===== src/rtl/result_transmitter.sv =====
`default_nettype none
// ============================================================================
//  Module   : result_transmitter
//  Purpose  : Transmit-side framer for the matrix-vector accelerator. Latches a
//             result vector and its length on start, then hands a framed
//             packet to the UART transmitter one byte at a time:
//                 FE, LEN, 05, element[0] .. element[LEN-1], EF
//             LEN is the requested length saturated to WORD_LENGTH.
//  Ports    : clk            - system clock, rising edge
//             reset          - synchronous active-high reset
//             start          - one-cycle send request, honoured only when idle
//             Result_Vector  - WORD_LENGTH elements, element i at [i*W +: W]
//             Result_length  - number of valid elements
//             tx_done        - UART TX finished shifting the current byte
//             Transmit       - one-cycle strobe, DataToTransmit is valid
//             DataToTransmit - byte being sent, stable until tx_done
//             busy           - a frame is in progress
//             done           - one-cycle pulse after the tail byte completes
//  Revision : 1.0 - initial release
// ============================================================================
module result_transmitter #(
    parameter int WORD_LENGTH = 8
) (
    input  logic                                 clk,
    input  logic                                 reset,
    input  logic                                 start,
    input  logic [WORD_LENGTH*WORD_LENGTH-1:0]   Result_Vector,
    input  logic [WORD_LENGTH-1:0]               Result_length,
    input  logic                                 tx_done,
    output logic                                 Transmit,
    output logic [WORD_LENGTH-1:0]               DataToTransmit,
    output logic                                 busy,
    output logic                                 done
);

    // Byte index spans 0 .. WORD_LENGTH+3
    localparam int C_IDX_W  = $clog2(WORD_LENGTH + 4);
    localparam int C_ELEM_W = (WORD_LENGTH > 1) ? $clog2(WORD_LENGTH) : 1;

    localparam logic [WORD_LENGTH-1:0] C_HEADER  = WORD_LENGTH'(8'hFE);
    localparam logic [WORD_LENGTH-1:0] C_CMD     = WORD_LENGTH'(8'h05);
    localparam logic [WORD_LENGTH-1:0] C_TAIL    = WORD_LENGTH'(8'hEF);
    localparam logic [WORD_LENGTH-1:0] C_MAX_LEN = WORD_LENGTH'(WORD_LENGTH);

    typedef enum logic [1:0] {
        S_IDLE = 2'd0,
        S_SEND = 2'd1,
        S_WAIT = 2'd2,
        S_DONE = 2'd3
    } state_t;

    state_t                  r_state;
    logic [C_IDX_W-1:0]      r_idx;
    logic [WORD_LENGTH-1:0]  r_len;
    logic [WORD_LENGTH-1:0]  r_elem [WORD_LENGTH];
    logic                    r_transmit;
    logic [WORD_LENGTH-1:0]  r_data;
    logic                    r_busy;
    logic                    r_done;

    state_t                  w_next_state;
    logic [C_IDX_W-1:0]      w_next_idx;
    logic                    w_capture;
    logic [C_IDX_W-1:0]      w_tail_idx;
    logic [C_ELEM_W-1:0]     w_elem_sel;
    logic [WORD_LENGTH-1:0]  w_next_byte;
    logic [WORD_LENGTH-1:0]  w_len_sat;

    assign w_len_sat  = (Result_length > C_MAX_LEN) ? C_MAX_LEN : Result_length;
    assign w_tail_idx = C_IDX_W'(r_len) + C_IDX_W'(3);
    assign w_elem_sel = C_ELEM_W'(w_next_idx - C_IDX_W'(3));

    // Next state and next byte index
    always_comb begin
        w_next_state = r_state;
        w_next_idx   = r_idx;
        w_capture    = 1'b0;
        case (r_state)
            S_IDLE: begin
                if (start) begin
                    w_capture    = 1'b1;
                    w_next_idx   = '0;
                    w_next_state = S_SEND;
                end
            end
            S_SEND: begin
                w_next_state = S_WAIT;
            end
            S_WAIT: begin
                if (tx_done) begin
                    if (r_idx == w_tail_idx) begin
                        w_next_state = S_DONE;
                    end else begin
                        w_next_idx   = r_idx + C_IDX_W'(1);
                        w_next_state = S_SEND;
                    end
                end
            end
            S_DONE: begin
                w_next_state = S_IDLE;
            end
            default: begin
                w_next_state = S_IDLE;
            end
        endcase
    end

    // Byte selected by the upcoming index. Index 0 is the constant header, so
    // the captured registers are never needed in the same cycle they load.
    always_comb begin
        w_next_byte = r_elem[w_elem_sel];
        if (w_next_idx == C_IDX_W'(0)) begin
            w_next_byte = C_HEADER;
        end else if (w_next_idx == C_IDX_W'(1)) begin
            w_next_byte = r_len;
        end else if (w_next_idx == C_IDX_W'(2)) begin
            w_next_byte = C_CMD;
        end else if (w_next_idx == w_tail_idx) begin
            w_next_byte = C_TAIL;
        end
    end

    // State, captured frame contents and registered outputs. Outputs are
    // derived from the next state so they line up with the state they describe.
    always_ff @(posedge clk) begin
        if (reset) begin
            r_state    <= S_IDLE;
            r_idx      <= '0;
            r_len      <= '0;
            r_transmit <= 1'b0;
            r_data     <= '0;
            r_busy     <= 1'b0;
            r_done     <= 1'b0;
            for (int i = 0; i < WORD_LENGTH; i++) begin
                r_elem[i] <= '0;
            end
        end else begin
            r_state    <= w_next_state;
            r_idx      <= w_next_idx;
            r_transmit <= (w_next_state == S_SEND);
            r_busy     <= (w_next_state != S_IDLE);
            r_done     <= (w_next_state == S_DONE);
            if (w_next_state == S_SEND) begin
                r_data <= w_next_byte;
            end
            if (w_capture) begin
                r_len <= w_len_sat;
                for (int i = 0; i < WORD_LENGTH; i++) begin
                    r_elem[i] <= Result_Vector[i*WORD_LENGTH +: WORD_LENGTH];
                end
            end
        end
    end

    assign Transmit       = r_transmit;
    assign DataToTransmit = r_data;
    assign busy           = r_busy;
    assign done           = r_done;

endmodule
`default_nettype wire


===== config.mk =====
export PLATFORM = asap7
export DESIGN_NAME = result_transmitter
export DESIGN_NICKNAME = d
export VERILOG_FILES = /design/src/rtl/result_transmitter.sv
export SDC_FILE = /design/constraint.sdc
export NUM_CORES = 1
export LEC_CHECK = 0
export BUFFER_PORTS_ARGS = -buffer_cell BUFx2_ASAP7_75t_R
export CAP_MARGIN = 20
export CORE_MARGIN = 1.2
export CORE_UTILIZATION = 35
export CORNER = WC
export DETAILED_ROUTE_END_ITERATION = 10
export HOLD_SLACK_MARGIN = 2.0
export PLACE_DENSITY = 0.6
export SYNTH_ARGS = -nofsm -noshare
export SYNTH_HDL_FRONTEND = slang
export SYNTH_SLANG_ARGS = --single-unit

===== constraint.sdc =====
# times in ps, capacitances in fF
create_clock -name clk -period 910 [get_ports clk]
set_input_delay 136.5 -clock clk [delete_from_list [all_inputs] [get_ports clk]]
set_output_delay 136.5 -clock clk [all_outputs]
set_load 1 [all_outputs]

# Word-level counts from Yosys, hierarchy flattened
# Memory sizes are Yosys's and may differ from the RTL's.
# Cells that the tools add are included.
# Widths: inputs -> output; s select.
[classes]
n_reduce_logical = 3
n_lt_le_gt_ge = 1
n_shift = 0
n_bitwise = 8
multipliers = 0
div = 0
n_eq_ne = 9
addsub = 3
muxes = 28
[op_table]
columns = ["cell", "n"]
rows = [
  ["$mux 8", 13],
  ["$mux 4", 3],
  ["$eq 4x4->1", 2],
  ["$gt 8x4->1 const B", 1],
  ["$or 1x1->1", 8],
  ["$pmux 2 s4", 1],
  ["$pmux 4 s2", 1],
  ["$mux 1", 7],
  ["$eq 2x2->1 const B", 3],
  ["$mux 2", 3],
  ["$add 4x1->4 const B", 1],
  ["$add 4x2->4 const B", 1],
  ["$eq 2x1->1 const B", 2],
  ["$eq 4x1->1 const B", 1],
  ["$eq 4x2->1 const B", 1],
  ["$logic_not 4->1", 1],
  ["$sub 3x2->3 const B", 1],
  ["$logic_not 2->1", 1],
  ["$reduce_bool 2->1", 1],
]
[totals]
output_inout_bits = 11
register_bits = 25
rom_bits = 0
n_memories = 1
ram_bits = 64
latchBits = 0
[memory_table]
columns = ["memory", "depth", "width", "read_ports", "rd_ports_with_merged_regs", "wr", "line", "source"]
rows = [
  ["r_elem", 8, 8, 1, 0, 8, "55", "logic [WORD_LENGTH-1:0] r_elem [WORD_LENGTH];"],
]

# Depth between registers and ports, before layout
# Gate-level depths: netlist of the first run.
# An unclocked memory read counts as a cell.
[depth]
ltp_word = 11
mapped_depth = 14
ltp_nobuf = 10

# Worst setup path after synthesis of the first run
# OpenSTA, ideal clock, no wires.
[synth_timing]
kind = "register -> register"
from = "register r_len[1]"
to = "register r_data[0], in the netlist DataToTransmit[0]"
path_slack_ps = 240.6
stages_incl_launch_ff = 13
setup_time_ps = 29.9
required_ps = 880.1
arrival_time_ps = 639.5
synth_period_minus_slack_ps = 669.4
cell_sequence = "DFFHQNx1 > BUFx6f > AO21x1 > XOR2x2 > XNOR2x1 > AO21x1 > BUFx6f > AOI211x1 > OR5x1 > OA211x2 > OR2x6 > OA211x2 > OAI22x1"
[synth_between]
elab_chain_len = 11
word_cells_on_any_way = 19
classes_between = "add/sub: 2; eq/ne: 5; mux: 10; reduce/logical: 1; memory: 1"
[synth_lines]
columns = ["element", "line", "source"]
rows = [
  ["from (decl)", "54", "logic [WORD_LENGTH-1:0] r_len;"],
  ["from (signal assigned)", "147", "r_len <= w_len_sat;"],
  ["$add 4x2->4 (*)", "70", "assign w_tail_idx = C_IDX_W'(r_len) + C_IDX_W'(3);"],
  ["$eq 4x4->1", "91", "if (r_idx == w_tail_idx) begin"],
  ["$mux 4", "91", ""],
  ["$mux 4", "90", "if (tx_done) begin"],
  ["$pmux 4 s2", "78", "case (r_state)"],
  ["$sub 3x2->3", "71", "assign w_elem_sel = C_ELEM_W'(w_next_idx - C_IDX_W'(3));"],
  ["$mem_v2 8x8", "-", ""],
  ["$mux 8", "118", "end else if (w_next_idx == w_tail_idx) begin"],
  ["$mux 8", "116", "end else if (w_next_idx == C_IDX_W'(2)) begin"],
  ["$mux 8", "114", "end else if (w_next_idx == C_IDX_W'(1)) begin"],
  ["$mux 8", "112", "if (w_next_idx == C_IDX_W'(0)) begin"],
  ["to (signal assigned)", "144", "r_data <= w_next_byte;"],
  ["to (decl)", "57", "logic [WORD_LENGTH-1:0] r_data;"],
]
# Mark *: on every way between the ends. The rest lies on a longest branch, timed or not.
# A chain may end at the register's enable or synchronous reset.

# Worst setup path after layout of the first run
[layout_timing]
from = "register r_len[1]"
to = "register r_data[6], in the netlist DataToTransmit[6]"
# The elaborated chain is that of the path after synthesis.

==> run_results.csv, run 1 <==
group,metric,value,unit
run_status,status,"completed",
logic_synthesis,synthTopCellsByCount,"104 x BUFx2, 85 x DFFHQNx1, 79 x OA211x2",
logic_synthesis,synthSimpleGateAreaFrac,24.3,%
logic_synthesis,synth_compound_area_share,25.7,%
grt,grt_usage,6.73,%
logic_synthesis,async_flop_share,0,%
detailed_routing,dr.pass1.iters,4,
sta,hold_viol_final,0,
layout,syn2layout_area_growth,6.13,%
detailed_routing,vias,4944,
layout,antenna_cells,0,
sta,max_slew.worst_pin.slew,236,ps
detailed_routing,ant_nets,0,
logic_synthesis,synth_area_leaders,"DFFHQNx1 35%, OA211x2 13%, BUFx2 11%",
sta,timing.final.ws_setup,117,ps
logic_synthesis,synth_comb_area_leader,"compound AO/OA/AOI/OAI gates",
sta,finalSetupViolations,0,
floorplan,chipHeight,16.6,um
clock_network,cts_made_buffers,9,
clock_network,clock-sinks,85,
sta,relSlewSlack,26.3,%
sta,holdWs,69.3,ps
logic_synthesis,synthAdderAreaFrac,0,%
clock_network,cts-root-buf,"BUFx4",
grt,grt_pass1_vias,4456,
placed_design,port_buffers,86,
worst_setup_path,cp-start-kind,"flip-flop",
worst_setup_path,crit_path_max_fanout,20,
detailed_routing,wire_per_inst,2.29,um
sta,setup_tns,0,ps
layout,instances_no_fill,672,
worst_setup_path,endpoint_kind,"flip-flop",
logic_synthesis,synthCells,567,
detailed_routing,via_per_inst,7.36,
floorplan,io_pins,87,
logic_synthesis,syn_avg_cell_area,0.124,um2
logic_synthesis,synth_top_area_share,35.2,%
clock_network,cts.reportedPaths.clkPinSlew,39,ps
logic_synthesis,synth_top_area_cell,"DFFHQNx1",
logic_synthesis,synthFlopType,"DFFHQNx1",
grt,grt_max_degree,74,
worst_setup_path,worstSetupPathType,"flip-flop to flip-flop",
worst_setup_path,required,984,ps
layout,layout-drive-gt1-share,44.4,%
logic_synthesis,synth_seq_cells,85,
worst_hold_path,holdCritPathClass,"primary input to flip-flop",
logic_synthesis,netlist-cell-type-count,32,
clock_network,cts_hold_buffers,0,
pwr,p_leak,890,nW
sta,maxSlewViolCount,0,
logic_synthesis,yosysMostFrequentCell,"BUFx2",
sta,fin_crit,793,ps
logic_synthesis,synthXorXnorAreaFrac,2.07,%
sta,finClkSkew,6.95,ps
placed_design,place_congestion,0.564,
job,drv_cap,0,
clock_network,postCtsSetupBuffers,0,
worst_setup_path,arrival,867,ps
sta,rsz0062_at_grt,"false",
placed_design,hpwlAfterDp,1.15,mm
clock_network,clockBufferDepth,2,
sta,fmax,1260,MHz
logic_synthesis,yosysWarnings,1,
pwr,power.density,2860,nW/um2
logic_synthesis,syn_area,70.3,um2
clock_network,insertion_delay,96,ps
layout,nNetsFinal,641,
logic_synthesis,synth.yosys.seq_area_share,35.2,%
floorplan,rows,51,
placed_design,pre_cts_ws,129,ps
detailed_routing,drcViolationCount,0,
detailed_routing,drt_wl_total,1.54,mm
placed_design,dp.cells,656,
grt,gr-total-overflow,0,
floorplan,start_util,36.2,%
pwr,ir_drop,0.00102,V
layout,fill_cells,963,
logic_synthesis,synth.net_count,643,
floorplan,die_area,275,um2
clock_network,tritoncts,"done",
floorplan,die_w,16.6,um
clock_network,post_cts_resize_count,0,
sta,post-route-period-util,87.1,%
floorplan,core_area,194,um2
grt,grt_pass1_wl,2.38,mm
clock_network,cts.htree.levels,3,
detailed_routing,first_iter_violations,228,
power by group:
part,switching [W],internal [W],total [W]
registers,0.00000599,0.0000970,0.000103
logic,0.0000186,0.0000237,0.0000429
clock network,0.0000308,0.0000368,0.0000677
total,0.0000553,0.000158,0.000214
state kept, by name (all words and copies together), names as in the netlist:
signal / count
DataToTransmit: 8
Transmit: 1
busy: 1
done: 1
r_elem: 64
r_idx: 4
r_len: 4
r_state: 2
worst max-delay path, stage by stage (launching register included):
cell and delay (ps):
DFFHQNx1 126, AO21x1 50, XOR2x2 62, XNOR2x1 44, AO21x1 69, BUFx2 73
AO211x2 101, AO21x1 54, AOI21x1 32, OR3x1 72, OR3x1 57, NAND3x1 20
cells by family after synthesis:
group	count (synthesis)
AND/OR/NAND/NOR	186
AO/OA/AOI/OAI	157
buffers and inverters	130
flip-flops	85
XOR/XNOR	9
area by class of cell:
class	instances	area, um2	area share [%]
Multi-Input combinational cell	352	36.6	49.1
Sequential cell	85	24.8	33.2
Timing Repair Buffer	93	6.87	9.20
Tap cell	102	2.97	3.98
Clock buffer	14	2.14	2.87
Inverter	24	1.06	1.43
Clock inverter	2	0.190	0.254
stage by stage:
stage,power [W],instance area (um2),util (%)
final,0.000214,74.7,38.5
after global routing,0.000220,74.7,38.5
after CTS,0.000215,74.7,38.5
after detailed placement,0.000149,72.3,37.3
after global placement,0.000149,72.3,37.3
after floorplan,0.000146,70.3,-
per-layer routing:
| layer | global-route usage [%] | up-vias | wire, um |
|---|---|---|---|
| M7 | 0 | - | 0 |
| M6 | 0 | 0 | 0 |
| M5 | 2.68 | 0 | 66 |
| M4 | 2.06 | 63 | 118 |
| M3 | 12.2 | 281 | 706 |
| M2 | 16.0 | 2657 | 651 |
| M1 | - | 1943 | - |
path summary, 6_finish.rpt:
kind	to	from	cells after the start	slack (ps)
worst max-delay path	DataToTransmit[6]	r_len[1]	11	117
worst max register to register	DataToTransmit[6]	r_len[1]	11	117
worst min-delay path	r_len[2]	Result_length[2]	2	69
worst min register to register	DataToTransmit[0]	DataToTransmit[0]	1	78
cell usage in the layout (no fill, tap or decap), types with 2 or more instances in the layout:
master    instances
NOR2x1            6
XNOR2x2           4
INVx1            23
BUFx2            91
OR3x1            17
OA211x2          79
NAND3x1           3
OR2x2             8
XOR2x2            4
OAI22x1           4
DFFHQNx1         85
AND4x1           12
AND3x1           26
OAI21x1           4
AOI211x1          2
BUFx5             2
BUFx24            2
AO221x1          10
OA22x2            3
BUFx4             9
OR5x1             3
AND2x2           23
OA21x2           19
NAND2x1          75
AO32x1            4
AOI21x1           5
AO21x1           25
OR4x1            10
BUFx4f            3
Power figures use the tool's default switching activity.
==> inputs of run 2 (changes only) <==
REMOVE_ABC_BUFFERS = 1   (was default)
==> run 2 against run 1 <==
Against the previous run: sequential power about the same; global-route usage down 0.21 points; clock power down 18%; cell count down 0.15%; wire length down 2.8%; critical path type unchanged; largest cell class unchanged.
==> run_results.csv, run 2 (same netlist as run 1, synthesis figures left out) <==
group,metric,value,unit
clock_network,clockBufferDepth,2,
floorplan,rows,51,
worst_setup_path,crit_path_max_fanout,23,
layout,nNetsFinal,641,
sta,finalSetupViolations,0,
worst_setup_path,critPathLaunch,"r_len[1]",
sta,finClkSkew,6.95,ps
detailed_routing,wire_per_inst,2.23,um
placed_design,dp.cells,656,
worst_setup_path,required,985,ps
layout,syn2layout_area_growth,5.33,%
layout,largest_reg_flops,64,
worst_setup_path,worstSetupPathType,"flip-flop to flip-flop",
detailed_routing,m3WireLength,675,um
clock_network,cts-root-buf,"BUFx4",
clock_network,cts.htree.levels,3,
placed_design,hpwlAfterDp,1.09,mm
detailed_routing,drt-m2-wl,638,um
floorplan,io_pins,87,
pwr,intPower,0.000148,W
detailed_routing,via_per_inst,7.41,
layout,layout-drive-gt1-share,44.3,%
placed_design,port_buffers,86,
placed_design,place_congestion,0.562,
worst_setup_path,cp-start-kind,"flip-flop",
floorplan,die_w,16.6,um
grt,grt_usage,6.51,%
worst_hold_path,min_from,"Result_length[2]",
sta,fmax,1230,MHz
layout,antenna_cells,0,
sta,relSlewSlack,13.7,%
worst_setup_path,r2r-start,"r_len[1]",
run_status,status,"completed",
detailed_routing,drt_wl_total,1.50,mm
sta,fin_crit,814,ps
detailed_routing,vias,4973,
clock_network,cts_hold_buffers,0,
grt,grt_pass1_wl,2.34,mm
job,drv_cap,0,
clock_network,cts_made_buffers,9,
worst_hold_path,holdCritPathClass,"primary input to flip-flop",
pwr,seq_power_share,51.1,%
grt,grt_pass1_vias,4517,
layout,fin_util,38.2,%
clock_network,cts.reportedPaths.clkPinSlew,38,ps
layout,instances_no_fill,671,
sta,hold_viol_final,0,
floorplan,die_area,275,um2
layout,top_register,"r_elem",
layout,layout_commonest_cell,"BUFx2",
layout,fill_cells,989,
floorplan,core_area,194,um2
pwr,clkPwrFrac,27.7,%
sta,rsz0062_at_grt,"false",
detailed_routing,dr.pass1.iters,4,
clock_network,tritoncts,"done",
grt,gr-total-overflow,0,
worst_setup_path,endpoint_kind,"flip-flop",
pwr,switching_share,26.3,%
pwr,ir_drop,0.000888,V
clock_network,clock-sinks,85,
sta,maxSlewViolCount,0,
grt,grt_max_degree,77,
pwr,power_frac_comb,21.2,%
pwr,power.density,2720,nW/um2
detailed_routing,ant_nets,0,
sta,holdWs,70.0,ps
layout,layout_common_cells,"93 x BUFx2, 85 x DFFHQNx1, 79 x OA211x2",
pwr,p_leak,877,nW
detailed_routing,drcViolationCount,0,
detailed_routing,first_iter_violations,214,
floorplan,start_util,36.2,%
sta,max_slew.worst_pin.slew,276,ps
clock_network,insertion_delay,96,ps
sta,post-route-period-util,89.5,%
detailed_routing,wl_m4,136,um
clock_network,postCtsSetupBuffers,0,
pwr,power.switching,0.0000531,W
floorplan,chipHeight,16.6,um
clock_network,post_cts_resize_count,0,
worst_setup_path,arrival,889,ps
-- run 2: final timing paths --
check        slack (ps)                 to  cells after the start
max                  96  DataToTransmit[3]                     10
min                  70           r_len[2]                      2
max reg2reg          96  DataToTransmit[3]                     10
min reg2reg          82  DataToTransmit[5]                      1
-- run 2: routing by layer --
| layer | GRT usage (%) | share of wire, % | vias to the layer above |
|---|---|---|---|
| M3 | 11.9 | 45 | 271 |
| M5 | 1.73 | 3.2 | 0 |
| M4 | 3.17 | 9.1 | 48 |
| M2 | 15.1 | 43 | 2712 |
| M1 | - | - | 1942 |
| M6 | 0 | 0 | 0 |
| M7 | 0 | 0 | - |
-- run 2: power by group through the flow --
| stage | sequential, W | clock, W | combinational (W) |
|---|---|---|---|
| 2_1_floorplan | 0.000105 | 0 | 0.0000397 |
| 3_3_place_gp | 0.000107 | 0 | 0.0000423 |
| 3_5_place_dp | 0.000106 | 0 | 0.0000425 |
| 4_1_cts | 0.000103 | 0.0000570 | 0.0000428 |
| 5_1_grt | 0.000104 | 0.0000595 | 0.0000452 |
| 6_report | 0.000103 | 0.0000558 | 0.0000427 |
-- run 2: cell type report --
class,instances,area [um2],share of cell area [%]
well taps,102,2.97,4.01
clock inverters,2,0.175,0.236
repair buffers,93,6.84,9.23
inverters,24,1.06,1.44
clock buffers,13,1.62,2.18
flip-flops and latches,85,24.8,33.5
multi-input cells,352,36.6,49.4
-- run 2: per-stage QoR --
step | instance area [um2] | power [W] | TNS, ps | setup slack (ps)
global route | 74.1 | 0.000208 | 0 | 61.6
finish | 74.1 | 0.000202 | 0 | 96.0
global placement | 72.3 | 0.000149 | 0 | 121
CTS | 74.1 | 0.000203 | 0 | 98.0
detailed placement | 72.3 | 0.000149 | 0 | 101
floorplan | 62.5 | 0.000145 | -12889 | -484
-- run 2: critical path, cell delays in order (launching register included) --
cell and delay (ps):
DFFHQNx1 126, AO21x1 50, XOR2x2 52, XNOR2x1 45
AO21x1 75, NAND2x1 117, NAND2x1 130, OA21x2 79
OA21x2 37, OA211x2 61, NOR2x2 16
